==> config.mk <==
export PLATFORM = asap7
export DESIGN_NAME = spi_reg_bridge
export DESIGN_NICKNAME = d
export VERILOG_FILES = /design/src/rtl/spi_bridge_pkg.sv /design/src/rtl/spi_edge_sync.sv /design/src/rtl/spi_reg_bridge.sv
export SDC_FILE = /design/constraint.sdc
export NUM_CORES = 1
export LEC_CHECK = 0
export BUFFER_PORTS_ARGS = -buffer_cell BUFx3_ASAP7_75t_R
export CORE_UTILIZATION = 40
export CORNER = TC
export DETAILED_ROUTE_END_ITERATION = 6
export SYNTH_ARGS = -nofsm -noshare
export SYNTH_HDL_FRONTEND = slang
export SYNTH_SLANG_ARGS = --single-unit
==> constraint.sdc <==
# times in ps, capacitances in fF
create_clock -name clk -period 900 [get_ports clk]
set_input_delay 90 -clock clk [delete_from_list [all_inputs] [get_ports clk]]
set_output_delay 90 -clock clk [all_outputs]
set_load 5 [all_outputs]
==> src/rtl/spi_bridge_pkg.sv <==
// Shared types and constants for the SPI-to-register-bus bridge.
package spi_bridge_pkg;

   localparam int ERR_W = 8;

   typedef enum logic [1:0] {
      IDLE,
      CMD,
      WR_DATA,
      RD_DATA
   } state_t;

   // Read/not-write flag lives in the top bit of the command frame.
   function automatic int rnw_bit(input int data_w);
      return data_w - 1;
   endfunction

endpackage

==> src/rtl/spi_edge_sync.sv <==
// Synchronises the asynchronous SPI pins into clk and flags sclk/cs edges.
module spi_edge_sync #(
   parameter int SYNC_STAGES = 2,
   parameter bit SCLK_IDLE   = 1'b0
) (
   input  logic clk,
   input  logic rst_n,
   input  logic sclk,
   input  logic cs,
   input  logic mosi,
   output logic sclk_rise,
   output logic sclk_fall,
   output logic cs_rise,
   output logic cs_fall,
   output logic mosi_s
);

   logic [SYNC_STAGES-1:0] sclk_sync;
   logic [SYNC_STAGES-1:0] cs_sync;
   logic [SYNC_STAGES-1:0] mosi_sync;
   logic                   sclk_prev;
   logic                   cs_prev;

   // Chains reset to the idle pin levels so leaving reset never fakes an edge.
   always_ff @(posedge clk or negedge rst_n) begin
      if (!rst_n) begin
         sclk_sync <= {SYNC_STAGES{SCLK_IDLE}};
         cs_sync   <= '1;
         mosi_sync <= '0;
         sclk_prev <= SCLK_IDLE;
         cs_prev   <= 1'b1;
      end else begin
         sclk_sync <= {sclk_sync[SYNC_STAGES-2:0], sclk};
         cs_sync   <= {cs_sync[SYNC_STAGES-2:0], cs};
         mosi_sync <= {mosi_sync[SYNC_STAGES-2:0], mosi};
         sclk_prev <= sclk_sync[SYNC_STAGES-1];
         cs_prev   <= cs_sync[SYNC_STAGES-1];
      end
   end

   assign sclk_rise = sclk_sync[SYNC_STAGES-1] & ~sclk_prev;
   assign sclk_fall = ~sclk_sync[SYNC_STAGES-1] & sclk_prev;
   assign cs_rise   = cs_sync[SYNC_STAGES-1] & ~cs_prev;
   assign cs_fall   = ~cs_sync[SYNC_STAGES-1] & cs_prev;
   assign mosi_s    = mosi_sync[SYNC_STAGES-1];

endmodule

==> src/rtl/spi_reg_bridge.sv <==
// SPI slave that turns a command frame plus burst data frames into
// register-bus reads and writes with address auto-increment.
module spi_reg_bridge
   import spi_bridge_pkg::*;
#(
   parameter int              DATA_W      = 8,
   parameter int              ADDR_W      = 7,
   parameter bit              CPOL        = 1'b0,
   parameter bit              CPHA        = 1'b0,
   parameter int              SYNC_STAGES = 2,
   parameter logic [DATA_W-1:0] STATUS_WORD = DATA_W'(8'hA5)
) (
   input  logic              clk,
   input  logic              rst_n,
   input  logic              spi_sclk,
   input  logic              spi_cs,
   input  logic              spi_mosi,
   output logic              spi_miso,
   output logic              spi_miso_oe,
   output logic [ADDR_W-1:0] reg_addr,
   output logic [DATA_W-1:0] reg_wdata,
   output logic              reg_wr,
   output logic              reg_rd,
   input  logic [DATA_W-1:0] reg_rdata,
   output logic              busy,
   output logic              frame_err,
   output logic [ERR_W-1:0]  err_count
);

   localparam int CNT_W = $clog2(DATA_W + 1);
   localparam int RNW   = rnw_bit(DATA_W);

   logic sclk_rise, sclk_fall, cs_rise, cs_fall, mosi_s;

   spi_edge_sync #(
      .SYNC_STAGES (SYNC_STAGES),
      .SCLK_IDLE   (CPOL)
   ) u_sync (
      .clk       (clk),
      .rst_n     (rst_n),
      .sclk      (spi_sclk),
      .cs        (spi_cs),
      .mosi      (spi_mosi),
      .sclk_rise (sclk_rise),
      .sclk_fall (sclk_fall),
      .cs_rise   (cs_rise),
      .cs_fall   (cs_fall),
      .mosi_s    (mosi_s)
   );

   logic lead_edge, trail_edge, sample_edge, shift_edge;

   assign lead_edge   = CPOL ? sclk_fall : sclk_rise;
   assign trail_edge  = CPOL ? sclk_rise : sclk_fall;
   assign sample_edge = CPHA ? trail_edge : lead_edge;
   assign shift_edge  = CPHA ? lead_edge : trail_edge;

   state_t            state;
   logic [CNT_W-1:0]  bit_cnt;
   logic [DATA_W-1:0] rx_shift;
   logic [DATA_W-1:0] tx_shift;
   logic [DATA_W-1:0] rx_word;
   logic              rd_wait;
   logic              frame_done;

   assign rx_word    = {rx_shift[DATA_W-2:0], mosi_s};
   assign frame_done = (state != IDLE) && sample_edge &&
                       (bit_cnt == CNT_W'(DATA_W - 1));

   assign busy        = (state != IDLE);
   assign spi_miso_oe = busy;
   assign spi_miso    = busy & tx_shift[DATA_W-1];

   // The shift edge at bit 0 is skipped in both phases: the MSB is already
   // on miso from the load, so shifting there would drop it.
   always_ff @(posedge clk or negedge rst_n) begin
      if (!rst_n) begin
         state     <= IDLE;
         bit_cnt   <= '0;
         rx_shift  <= '0;
         tx_shift  <= '0;
         rd_wait   <= 1'b0;
         reg_addr  <= '0;
         reg_wdata <= '0;
         reg_wr    <= 1'b0;
         reg_rd    <= 1'b0;
         frame_err <= 1'b0;
         err_count <= '0;
      end else begin
         reg_wr    <= 1'b0;
         reg_rd    <= 1'b0;
         frame_err <= 1'b0;
         rd_wait   <= reg_rd;

         if (reg_wr)
            reg_addr <= reg_addr + ADDR_W'(1);

         if (state == IDLE) begin
            if (cs_fall) begin
               state    <= CMD;
               bit_cnt  <= '0;
               rx_shift <= '0;
               tx_shift <= STATUS_WORD;
            end
         end else begin
            if (sample_edge) begin
               rx_shift <= rx_word;
               bit_cnt  <= frame_done ? '0 : bit_cnt + CNT_W'(1);
            end

            if (shift_edge && (bit_cnt != '0))
               tx_shift <= {tx_shift[DATA_W-2:0], 1'b0};

            if (frame_done) begin
               if (state == CMD) begin
                  reg_addr <= rx_word[ADDR_W-1:0];
                  if (rx_word[RNW]) begin
                     state  <= RD_DATA;
                     reg_rd <= 1'b1;
                  end else begin
                     state <= WR_DATA;
                  end
               end else if (state == WR_DATA) begin
                  reg_wr    <= 1'b1;
                  reg_wdata <= rx_word;
               end else begin
                  reg_addr <= reg_addr + ADDR_W'(1);
                  reg_rd   <= 1'b1;
               end
            end

            if (rd_wait && (state == RD_DATA))
               tx_shift <= reg_rdata;

            // A frame finishing in the same cycle as cs rise still counts.
            if (cs_rise) begin
               state    <= IDLE;
               bit_cnt  <= '0;
               rx_shift <= '0;
               tx_shift <= '0;
               if (!frame_done && (bit_cnt != '0)) begin
                  frame_err <= 1'b1;
                  if (err_count != {ERR_W{1'b1}})
                     err_count <= err_count + ERR_W'(1);
               end
            end
         end
      end
   end

endmodule

Word level (Yosys, flattened, before mapping)
Index checks and enable logic that the tools add are counted.

word-level totals
  register bits = 56
  word-level logic and storage cells = 91

cells by class
  add/sub/neg operators = 3
  equal/unequal tests = 6
  multiplexer cells = 37
  bitwise operators = 11
  reduce and logical (&&, ||, !) cells = 18

operators with widths
  kind                                           count
  two-way mux 7 bit                              9
  two-way mux 8 bit                              5
  two-way mux 4 bit                              5
  two-way mux 1 bit                              13
  two-way mux 2 bit                              5
  nonzero test 3 bit                             3
  adder 8 x 1 -> 8 bit, second input constant    1
  inequality test 8 bit, second input constant   1
  AND reduction 4 bit                            2
  nonzero test 4 bit                             2
  adder 7 x 1 -> 7 bit, second input constant    1
  inverter 1 bit                                 6
  bitwise AND 1 bit                              5
  logical AND 1 bit                              5
  adder 4 x 1 -> 4 bit, second input constant    1
  == test 2 bit, second input constant           2
  == test 4 x 3 -> 1 bit, second input constant  1
  AND reduction 2 bit                            2
  AND reduction 3 bit                            1
  == test 2 x 1 -> 1 bit, second input constant  1
  logical NOT 2 bit                              1
  inequality test 2 bit, second input constant   1
  nonzero test 2 bit                             1
  logical NOT 1 bit                              1

Longest topological paths before layout
Gate-level depths: netlist of the first run.

  depth in word-level cells = 9
  gate-level depth with buffers = 7
  depth with buffers taken out = 6

By module
Synthesis of the first run repeated with hierarchy kept, for this count alone.

second synthesis, totals
  cell total of the unflattened synthesis = 283
  area, all modules = 41.728 µm²

modules (own cells, without submodules)
  module          instances  cells an instance  area an instance (µm²)  seq. area each (µm²)
  spi_reg_bridge  1          264                37.835                  18.196
  spi_edge_sync   1          19                 3.893                   3.033

Worst setup path after synthesis of the first run
OpenSTA, ideal clock, no wires.

  path kind = register to register
  start point = reg bit_cnt[0]
  end point = reg err_count[2]
  library setup time = 27.9 ps
  arrival = 267.6 ps
  data required time = 872.1 ps
  path slack = 604.6 ps
  cell stages (with the launch flop) = 7
  path buffers = 0
  period minus slack after synthesis = 295.4 ps
  cell sequence = DFFASRHQNx1 > NOR2x2 > AND5x2 > OR4x2 > INVx5 > AND4x2 > XNOR2x1

between the ends
  cells in the longest elaborated chain, start to end = 5

ends and longest elaborated chain
  what                               line                   source
  start: declaration                 spi_reg_bridge.sv:59   logic [CNT_W-1:0] bit_cnt;
  start signal: assignment           spi_reg_bridge.sv:108  bit_cnt <= frame_done ? '0 : bit_cnt + CNT_W'(1);
  == test 4 x 3 -> 1 bit             spi_reg_bridge.sv:68   (bit_cnt == CNT_W'(DATA_W - 1));
  logical AND 1 bit                  spi_reg_bridge.sv:67   assign frame_done = (state != IDLE) && sample_edge &&
  logical NOT 1 bit                  spi_reg_bridge.sv:141  if (!frame_done && (bit_cnt != '0)) begin
  logical AND 1 bit (*)              spi_reg_bridge.sv:141
  AND reduction 4 bit (no line) (*)  -
  end signal: assignment             spi_reg_bridge.sv:144  err_count <= err_count + ERR_W'(1);
  end: declaration                   spi_reg_bridge.sv:27   output logic [ERR_W-1:0] err_count

Mark *: on every way between the ends. The rest lies on a longest branch, timed or not.
A chain may end at the register's enable or synchronous reset.

Worst setup path after layout of the first run
  start point = reg state[1]
  end point = out busy

between the ends
  cells in the longest elaborated chain, start to end = 1

ends and longest elaborated chain
  what                      line                   source
  start: declaration        spi_reg_bridge.sv:58   state_t state;
  start signal: assignment  spi_reg_bridge.sv:78   state <= IDLE;
  start signal: assignment  spi_reg_bridge.sv:100  state <= CMD;
  start signal: assignment  spi_reg_bridge.sv:118  state <= RD_DATA;
  nonzero test 2 bit        spi_reg_bridge.sv:70   assign busy = (state != IDLE);
  end: declaration          spi_reg_bridge.sv:25   output logic busy,

Every way passes these cells.

==> metrics, run 1 <==
outcome=finished, final reports clean; WHS Path Cells=1; WL per Instance=between 1.5 and 2 um; Placer Congestion=about 0.54; number of CTS-inserted buffers=5; crit-path cells=AND2x4 -> INVx2 -> BUFx3; area delta synth->final=19.2%; Synth Area per Inst=roughly 0.14 um2; setup slack, reg-to-reg=between 500 and 600 ps; post-route cell area=roughly 50 um2; Yosys warnings=1; Slew Viols, Final=0; post-route ant nets=0; crit path max fanout=13; via density per instance=6.14; largest net degree at the start of global routing=57; Static Leak=approximately 37 nW; Clock Root Buffer=BUFx2; worst path required time=810 ps; Clock Latency Late Sink=approximately 60 ps; Synth cell types=33; setup TNS=0 ps; Die X=between 10 and 15 um; RSZ-0062 raised after global routing=false; clock sink count=56; Setup Buffers After CTS=0; Max-slew headroom=slightly below 40%; global-route wire length before repair=roughly 1200 um; Syn Inst Count=290; final setup fails=0; # fillers=573; post-layout total power=between 0.15 and 0.2 mW; Final min period=about 360 ps; Ports=42; # diodes=0; Port Buffers=just over 40; Vias=approximately 2,800; commonest non-fill, non-tap cells in the layout=DFFASRHQNx1 (56), TIEHIx1 (56), INVx1 (50); drt total wl=733 um; number of global-route vias before repair=approximately 2,700; area leader, netlist=DFFASRHQNx1; worst setup path class=reg2out; FMAX=2780 MHz; placed inst area=49.2 um2; top cells by area, synth=DFFASRHQNx1 (51%), AO21x1 (5.9%), INVx1 (5.2%); Placeable Area=just over 100 um2; Reg-to-Reg End=rx_shift[2]$_DFFE_PN0P_; share of post-route cells with drive strength above 1=between 20% and 30%; clk buf depth=2; GR Overflow Total=0; area of the multi-input gates=approximately 17 um2; TritonCTS clock tree=done; Critical-path top delay cell=DFFASRHQNx1; critical path capture point type=output port; cts repair resizes=0; Row Count=37; DRT Pass-1 Iters=2; DIE HEIGHT=around 12 um; hold buffer count at CTS=0; worst hold start=spi_sclk; top-area cell type share of the netlist area=a little over 50%; Yosys reg bits=56; reg-to-reg startpoint=state[1]$_DFFE_PN0P_; Starting Density=41.2%; maximum vdd ir drop=1.37 mV; combined flip-flop and latch cell area=21.2 um2; Seq/Total Area, Yosys=50.7%; hold path endpoint=u_sync.sclk_sync[0]$_DFF_PN0_; crit start category=flop; DR DRC count=0; Total GRT Usage=under 10%; # H-tree levels=2; R2R cell count=6; fin crit share=40.0%; # nets final=396; actual slew at the worst max-slew pin=between 150 and 200 ps; arrival time of the worst setup path=roughly 270 ps; clk slew on worst S/H paths=around 50 ps; die area=around 150 um2; fin util=49.2%; DR iter-0 viols=85; PwrDens=3840 mW/mm2; mapped cell area=41.8 um2; Hold Path Class=in2reg; CP peak stage delay=112 ps; Final Hold Vio Count=0; clock skew=7.44 ps; max_cap viols=0; Detail Placement HPWL=542 um
[metal layers]
metal  wire length (um)  GRT usage, %
M4                   41          1.92
M7                    0             0
M2                  295          14.0
M3                  368          12.8
M6                    0             0
M5                   27          1.85
[state kept, by name, indices dropped and copies added, names as in the netlist]
signal,cells
bit_cnt,4
rd_wait,1
u_sync.cs_prev,1
state,2
reg_wdata,8
u_sync.sclk_prev,1
reg_rd,1
err_count,8
reg_addr,7
frame_err,1
rx_shift,7
u_sync.sclk_sync,2
tx_shift,8
u_sync.mosi_sync,2
u_sync.cs_sync,2
reg_wr,1
[cell usage after synthesis]
master       count
DFFASRHQNx1     56
INVx1           50
AO21x1          28
NAND2x1         22
OA21x2          20
AND2x2          12
AOI21x1         11
OA211x2         11
AND3x1          10
OR4x1           10
BUFx2            8
OR3x1            8
NOR2x1           7
XNOR2x2          6
INVx2            4
OAI21x1          4
AO32x1           3
AND4x2           2
BUFx3            2
OR2x2            2
XNOR2x1          2
AND2x4           1
AND4x1           1
AND5x1           1
AND5x2           1
AO22x1           1
INVx5            1
NOR2x2           1
OA22x2           1
OA33x2           1
OR4x2            1
TIEHIx1          1
XOR2x2           1
[worst max path at each step]
stage,from,endpoint
6_report,state[1]$_DFFE_PN0P_,busy
5_1_grt,state[1]$_DFFE_PN0P_,busy
4_1_cts,state[1]$_DFFE_PN0P_,busy
3_5_place_dp,state[1]$_DFFE_PN0P_,rx_shift[3]$_DFFE_PN0P_
3_3_place_gp,state[1]$_DFFE_PN0P_,rx_shift[3]$_DFFE_PN0P_
2_1_floorplan,bit_cnt[0]$_DFFE_PN0P_,err_count[2]$_DFFE_PN0P_
[through the flow]
stage,cells,hold slack [ps],worst slack (ps)
finish,457,18.7,540
global route,457,11.1,527
CTS,457,17.0,539
detailed placement,450,47.4,569
global placement,450,46.8,577
floorplan,345,46.6,605
[final cells by class]
class                      count  share of cell area, %
tap                           74                   4.33
clock inverter                 1                  0.175
multi-input combinational    168                   34.6
tie                           56                   4.91
clock buffer                   6                   1.14
sequential                    56                   42.6
inverter                      55                   5.06
timing repair buffer          41                   7.19
[power by group]
| part | switching [mW] | internal, mW |
|---|---|---|
| Combinational | 0.0412 | 0.0349 |
| Sequential | 0.0137 | 0.0682 |
| Clock | 0.0227 | 0.0110 |
| Total | 0.0776 | 0.114 |
[cells by family after synthesis]
group / share of synthesized area (%)
AO/OA/AOI/OAI: 19.8
XOR/XNOR: 3.52
buffers and inverters: 7.84
flip-flops: 50.7
other: 0.105
AND/OR/NAND/NOR: 18.0
[worst max-delay path: cells and delay by family, from the launching register on]
family | cells | cell delay, ps
buffers and inverters | 2 | 48
DFF | 1 | 112
and+or+nand+nor | 1 | 48
Power figures use the tool's default switching activity.
==> inputs of run 2 (changes only) <==
Clock period 900 ps to 349 ps, I/O delays scaled along.
==> metrics, run 2 (synthesized netlist as in run 1, its figures left out) <==
clk slew on worst S/H paths=50 ps (about the same); via density per instance=6.04 (-1.6%); area delta synth->final=21.5%; WL per Instance=1.60 um (-0.25%); clock skew=6.56 ps (-0.878 ps); Port Buffers=41 (unchanged); DR iter-0 viols=93 (+9.4%); worst setup path class=reg2reg; slack of the critical path=33.5 ps (-507 ps); global-route wire length before repair=1270 um (+2.8%); RSZ-0062 raised after global routing=false; # nets final=408 (+3.0%); GR Overflow Total=0 (unchanged); FMAX=between 3000 and 4000 MHz; critical path capture point type=flop; PwrDens=9810 mW/mm2 (+160%); Starting Density=41.2% (unchanged); final setup fails=0 (unchanged); Clock Latency Late Sink=61 ps (about the same); setup slack at placement=41.9 ps (-528 ps); R2R cell count=6 (unchanged); fin crit share=90.4%; Hold Path Class=in2reg; max_cap viols=0 (unchanged); Final min period=roughly 320 ps; crit path max fanout=8 (-5); DR DRC count=0 (unchanged); drt total wl=752 um (+2.6%); CP peak stage delay=89 ps (-22 ps); Die X=12.2 um (unchanged); crit-path cells=NOR2x2 -> AND5x2 -> OR4x2 -> INVx5 -> AND4x2 -> XNOR2x1; Row Count=37 (unchanged); largest net degree at the start of global routing=57 (unchanged); die area=149 um2 (unchanged); Vias=2,839 (+1.2%); number of CTS-inserted buffers=5 (unchanged); Detail Placement HPWL=548 um (+1.1%); actual slew at the worst max-slew pin=178 ps (-15.4 ps); cts repair resizes=0 (unchanged); clk buf depth=2 (unchanged); Ports=42 (unchanged); post-route cell area=50.8 um2 (+1.9%); Clock Root Buffer=BUFx2; commonest non-fill, non-tap cells in the layout=DFFASRHQNx1 (56), TIEHIx1 (56), INVx1 (50); maximum vdd ir drop=3.40 mV (+150%); Slew Viols, Final=0 (unchanged); Static Leak=38.6 nW (+3.0%); Final Hold Vio Count=0 (unchanged); Largest regs=err_count: 8 flops, reg_wdata: 8 flops, tx_shift: 8 flops; fin util=50.1% (+0.95 points); number of global-route vias before repair=2,753 (+3.2%); DRT Pass-1 Iters=3 (+1); CP Buf/Inv Count=1 (-1); setup TNS=0 ps (unchanged); placed inst area=49.4 um2 (+0.36%); # H-tree levels=2 (unchanged); outcome=finished, final reports clean; post-route ant nets=0 (unchanged); setup slack, reg-to-reg=33 ps (-526 ps); Placeable Area=101 um2 (unchanged); hold slack=2.90 ps (-15.8 ps); # fillers=560 (-2.3%); Total GRT Usage=6.56% (+0.29 points); arrival time of the worst setup path=356 ps (+86 ps); Max-slew headroom=44.3% (+4.8 points); Top delay family on crit path=simple AND/OR/NAND/NOR gates; Placer Congestion=0.532 (-0.69%); clock sink count=56 (unchanged); Critical-path top delay cell=DFFASRHQNx1; worst path required time=389 ps (-421 ps); Crit path depth=6 (+3); DIE HEIGHT=12.2 um (unchanged); WHS Path Cells=4 (+3); crit start category=flop; # diodes=0 (unchanged); share of post-route cells with drive strength above 1=31.8% (+2.3 points); TritonCTS clock tree=done
==> run 2: cell count changes in the layout (fill, tap and decap cells not counted), sizes merged <==
cell and delta:
BUF +12, INV +1
==> run 2: where the power goes <==
group,total [mW],internal (mW),switching [mW]
Clock,0.0890,0.0273,0.0617
Combinational,0.199,0.0915,0.107
Sequential,0.211,0.176,0.0353
==> run 2: per-stage QoR <==
step,power [mW],instances
after detailed placement,0.415,452
after floorplan,0.375,345
after CTS,0.504,470
after global routing,0.521,470
final,0.499,470
after global placement,0.413,452
==> run 2: cell type report <==
class	count	area [um2]	area share (%)
clock buffer	6	0.539	1.06
clock inverter	2	0.175	0.344
inverter	55	2.52	4.96
multi-input combinational	168	17.3	34.0
sequential	56	21.2	41.8
tap	74	2.16	4.24
tie	56	2.45	4.82
timing repair buffer	53	4.49	8.83
==> run 2: worst paths after layout <==
kind                                         from                  endpoint
max                        bit_cnt[0]$_DFFE_PN0P_  err_count[2]$_DFFE_PN0P_
max in group asynchronous                   rst_n  u_sync.cs_prev$_DFF_PN1_
min in group asynchronous                   rst_n  reg_wdata[2]$_DFFE_PN0P_
max reg2reg                bit_cnt[0]$_DFFE_PN0P_  err_count[2]$_DFFE_PN0P_
min                                  reg_rdata[0]   tx_shift[0]$_DFFE_PN0P_
min reg2reg                      reg_rd$_DFF_PN0_         rd_wait$_DFF_PN0_
==> run 2: per-layer routing <==
layer / track usage, % / wire length (um) / part of all wire (%)
M7: 0 / 0 / 0
M6: 0 / 0 / 0
M5: 1.88 / 24 / 3.2
M4: 1.90 / 52 / 6.9
M3: 13.3 / 380 / 51
M2: 15.0 / 294 / 39
==> run 2: what timing repair did <==
action                    CTS  global route
hold buffers               10             0
setup buffers               0             0
hold endpoints to repair   21             0
==> run 2: worst register-to-register path: cells and delay by family, from the launching register on <==
family                    cells  stage delay [ps]
and+or+nand+nor               4              168
DFF                           1               89
buffers and inverters         1               15
xor gates and xnor gates      1               23
==> inputs of run 3 (changes only) <==
Settings changed: SYNTH_HIERARCHICAL from default to 1, SYNTH_MINIMUM_KEEP_SIZE from default to 0.
==> metrics, run 3 <==
# nets final=398 (-2.5%); crit-path cells=INVx4 -> AND2x4 -> INVx1 -> AND2x4 -> AO32x1 -> NAND2x1 -> OA21x2; internal cell power=0.274 mW (-6.9%); Synth Area per Inst=0.147 um2 (+2.2%); Port Buffers=41 (unchanged); Syn Inst Count=283 (-2.4%); setup TNS=0 ps (unchanged); combined flip-flop and latch cell area=21.2 um2 (unchanged); number of global-route vias before repair=2,602 (-5.5%); worst setup path class=reg2reg; Net Sw Frac=34.9% (-6.0 points); area leader, netlist=DFFASRHQNx1; PwrDens=8330 mW/mm2 (-15%); maximum vdd ir drop=3.51 mV (+3.1%); setup slack, reg-to-reg=37 ps (+3 ps); Clock power frac=25.3% (+7.5 points); post-route ant nets=0 (unchanged); via density per instance=6.03 (-0.24%); die area=149 um2 (-0.21%); Slew Viols, Final=0 (unchanged); Critical-path top delay cell=DFFASRHQNx1; Placer Congestion=0.523 (-1.6%); Logic pwr share=29.3% (-10 points); mapped cell area=41.7 um2 (-0.24%); FMAX=3200 MHz (+1.1%); clock sink count=56 (unchanged); Total GRT Usage=6.18% (-0.38 points); Synth cell types=33 (unchanged); Vias=2,772 (-2.4%); fin crit share=89.4% (-0.98 points); setup slack at placement=45.6 ps (+3.62 ps); Largest regs=err_count: 8 flops, reg_wdata: 8 flops, tx_shift: 8 flops; clock skew=6.83 ps (+0.262 ps); share of post-route cells with drive strength above 1=33.4% (+1.6 points); # fillers=563 (+0.54%); Static Leak=38.1 nW (-1.2%); DR iter-0 viols=98 (+5.4%); Worst Setup SP=u_sync/cs_sync[1]$_DFF_PN1_; # diodes=0 (unchanged); slack of the critical path=36.9 ps (+3.41 ps); Clock Root Buffer=BUFx2; crit start category=flop; asr flop ratio synth=100% (unchanged); top-area cell type share of the netlist area=50.9% (+0.12 points); # H-tree levels=2 (unchanged); top cells by area, synth=DFFASRHQNx1 (51%), OA21x2 (6.6%), NAND2x1 (6.3%); NetSw=0.147 mW (-28%); GR Overflow Total=0 (unchanged); arrival time of the worst setup path=357 ps (about the same); TritonCTS clock tree=done; sequential power share=45.5% (+3.2 points); clk buf depth=2 (unchanged); DR DRC count=0 (unchanged); cell with the most instances after synthesis=DFFASRHQNx1; Placeable Area=101 um2 (unchanged); drt total wl=725 um (-3.6%); outcome=finished, final reports clean; Max-slew headroom=45.5% (+1.2 points); Final min period=312 ps (-3.41 ps); fin util=49.9% (-0.26 points); Ports=42 (unchanged); RSZ-0062 raised after global routing=false; Hold Path Class=in2async; CP peak stage delay=76 ps (-13 ps); area of the multi-input gates=17.0 um2 (-1.6%); reg-to-reg startpoint=u_sync/cs_sync[1]$_DFF_PN1_; Detail Placement HPWL=521 um (-5.0%); Final Hold Vio Count=0 (unchanged); actual slew at the worst max-slew pin=174 ps (-3.72 ps); Yosys reg bits=56 (unchanged); WL per Instance=1.58 um (-1.5%); Row Count=37 (unchanged); Setup Buffers After CTS=0 (unchanged); CP dominant cell by count=AND2x4; max_cap viols=0 (unchanged); area delta synth->final=21.2%; post-layout total power=0.421 mW (-16%); clk slew on worst S/H paths=48 ps (-2 ps); Clock Latency Late Sink=60 ps (about the same); worst path required time=394 ps (+4 ps); number of CTS-inserted buffers=5 (unchanged); synth cell count leaders=DFFASRHQNx1 (56), INVx1 (46), NAND2x1 (30); final setup fails=0 (unchanged); Main synth FF type=DFFASRHQNx1; crit path max fanout=15 (+7); DRT Pass-1 Iters=3 (unchanged); DIE HEIGHT=12.2 um (-0.11%); global-route wire length before repair=1200 um (-5.4%); commonest non-fill, non-tap cells in the layout=DFFASRHQNx1 (56), TIEHIx1 (56), INVx1 (46); critical path capture point type=flop; largest net degree at the start of global routing=57 (unchanged); Yosys warnings=33 (+32); Seq/Total Area, Yosys=50.9% (+0.12 points); Die X=12.2 um (-0.11%); Starting Density=41.1% (-0.10 points)
run 3: cell types whose count changed after synthesis, moves of 5 or more:
cell / delta
AND2x2: -5
AND3x1: -6
AO21x1: -11
AOI21x1: -8
NAND2x1: +8
OA21x2: +7
OR4x1: -6
run 3: per-layer routing:
| metal | vias up | track usage (%) | part of all wire (%) | routed length, um |
|---|---|---|---|---|
| M5 | 0 | 2.35 | 4.1 | 30 |
| M6 | 0 | 0 | 0 | 0 |
| M3 | 130 | 12.0 | 49 | 355 |
| M2 | 1543 | 14.3 | 41 | 296 |
| M1 | 1064 | - | - | - |
| M7 | - | 0 | 0 | 0 |
| M4 | 35 | 1.76 | 5.9 | 43 |
run 3: what timing repair did:
action | CTS | global route
gates resized for setup | 0 | 0
endpoints found under the hold margin | 7 | 0
hold buffers | 10 | 0
endpoints found under the setup margin | 0 | 0
run 3: power by group through the flow:
stage | clock network [mW] | logic (mW) | registers (mW)
after floorplan | 0 | 0.104 | 0.193
after global placement | 0 | 0.121 | 0.197
after detailed placement | 0 | 0.122 | 0.197
after CTS | 0.109 | 0.124 | 0.192
after global routing | 0.114 | 0.130 | 0.194
final | 0.106 | 0.123 | 0.192
run 3: area by class of cell:
type | instances | area share, %
clock buffer | 8 | 1.87
inverter | 50 | 4.73
multi-input combinational | 164 | 33.6
sequential | 56 | 42.0
tap | 74 | 4.27
tie | 56 | 4.84
timing repair buffer | 52 | 8.71
run 3: worst paths after layout:
check	endpoint	cells past startpoint
max	tx_shift[3]$_DFFE_PN0P_	7
min	err_count[2]$_DFFE_PN0P_	2
max reg2reg	tx_shift[3]$_DFFE_PN0P_	7
min reg2reg	rd_wait$_DFF_PN0_	1
max in group asynchronous	u_sync/cs_prev$_DFF_PN1_	2
min in group clk	u_sync/cs_sync[0]$_DFF_PN1_	4
run 3: metrics by stage:
| step | instances | instance area [um2] | hold WS (ps) |
|---|---|---|---|
| finish | 460 | 50.6 | 11.0 |
| global route | 460 | 50.6 | 9.64 |
| CTS | 460 | 50.6 | 12.3 |
| detailed placement | 442 | 48.9 | 39.0 |
| global placement | 442 | 48.9 | 38.9 |
| floorplan | 337 | 44.1 | 8.23 |
run 3: cell families (layout without fill, tap and decap cells):
kind of cell / Yosys count / after routing / synth area share, %
AND/OR/NAND/NOR: 79 / 79 / 17.8
other: 2 / 56 / 0.210
XOR/XNOR: 10 / 10 / 3.95
buffers and inverters: 61 / 110 / 8.18
AO/OA/AOI/OAI: 75 / 75 / 19.0
flip-flops: 56 / 56 / 50.9
run 3: worst max-delay path: cells and delay by family (launching register included):
kind | cells | cell delay [ps]
compound gates | 2 | 101
simple gates | 3 | 81
buf+inv | 2 | 36
flops | 1 | 76
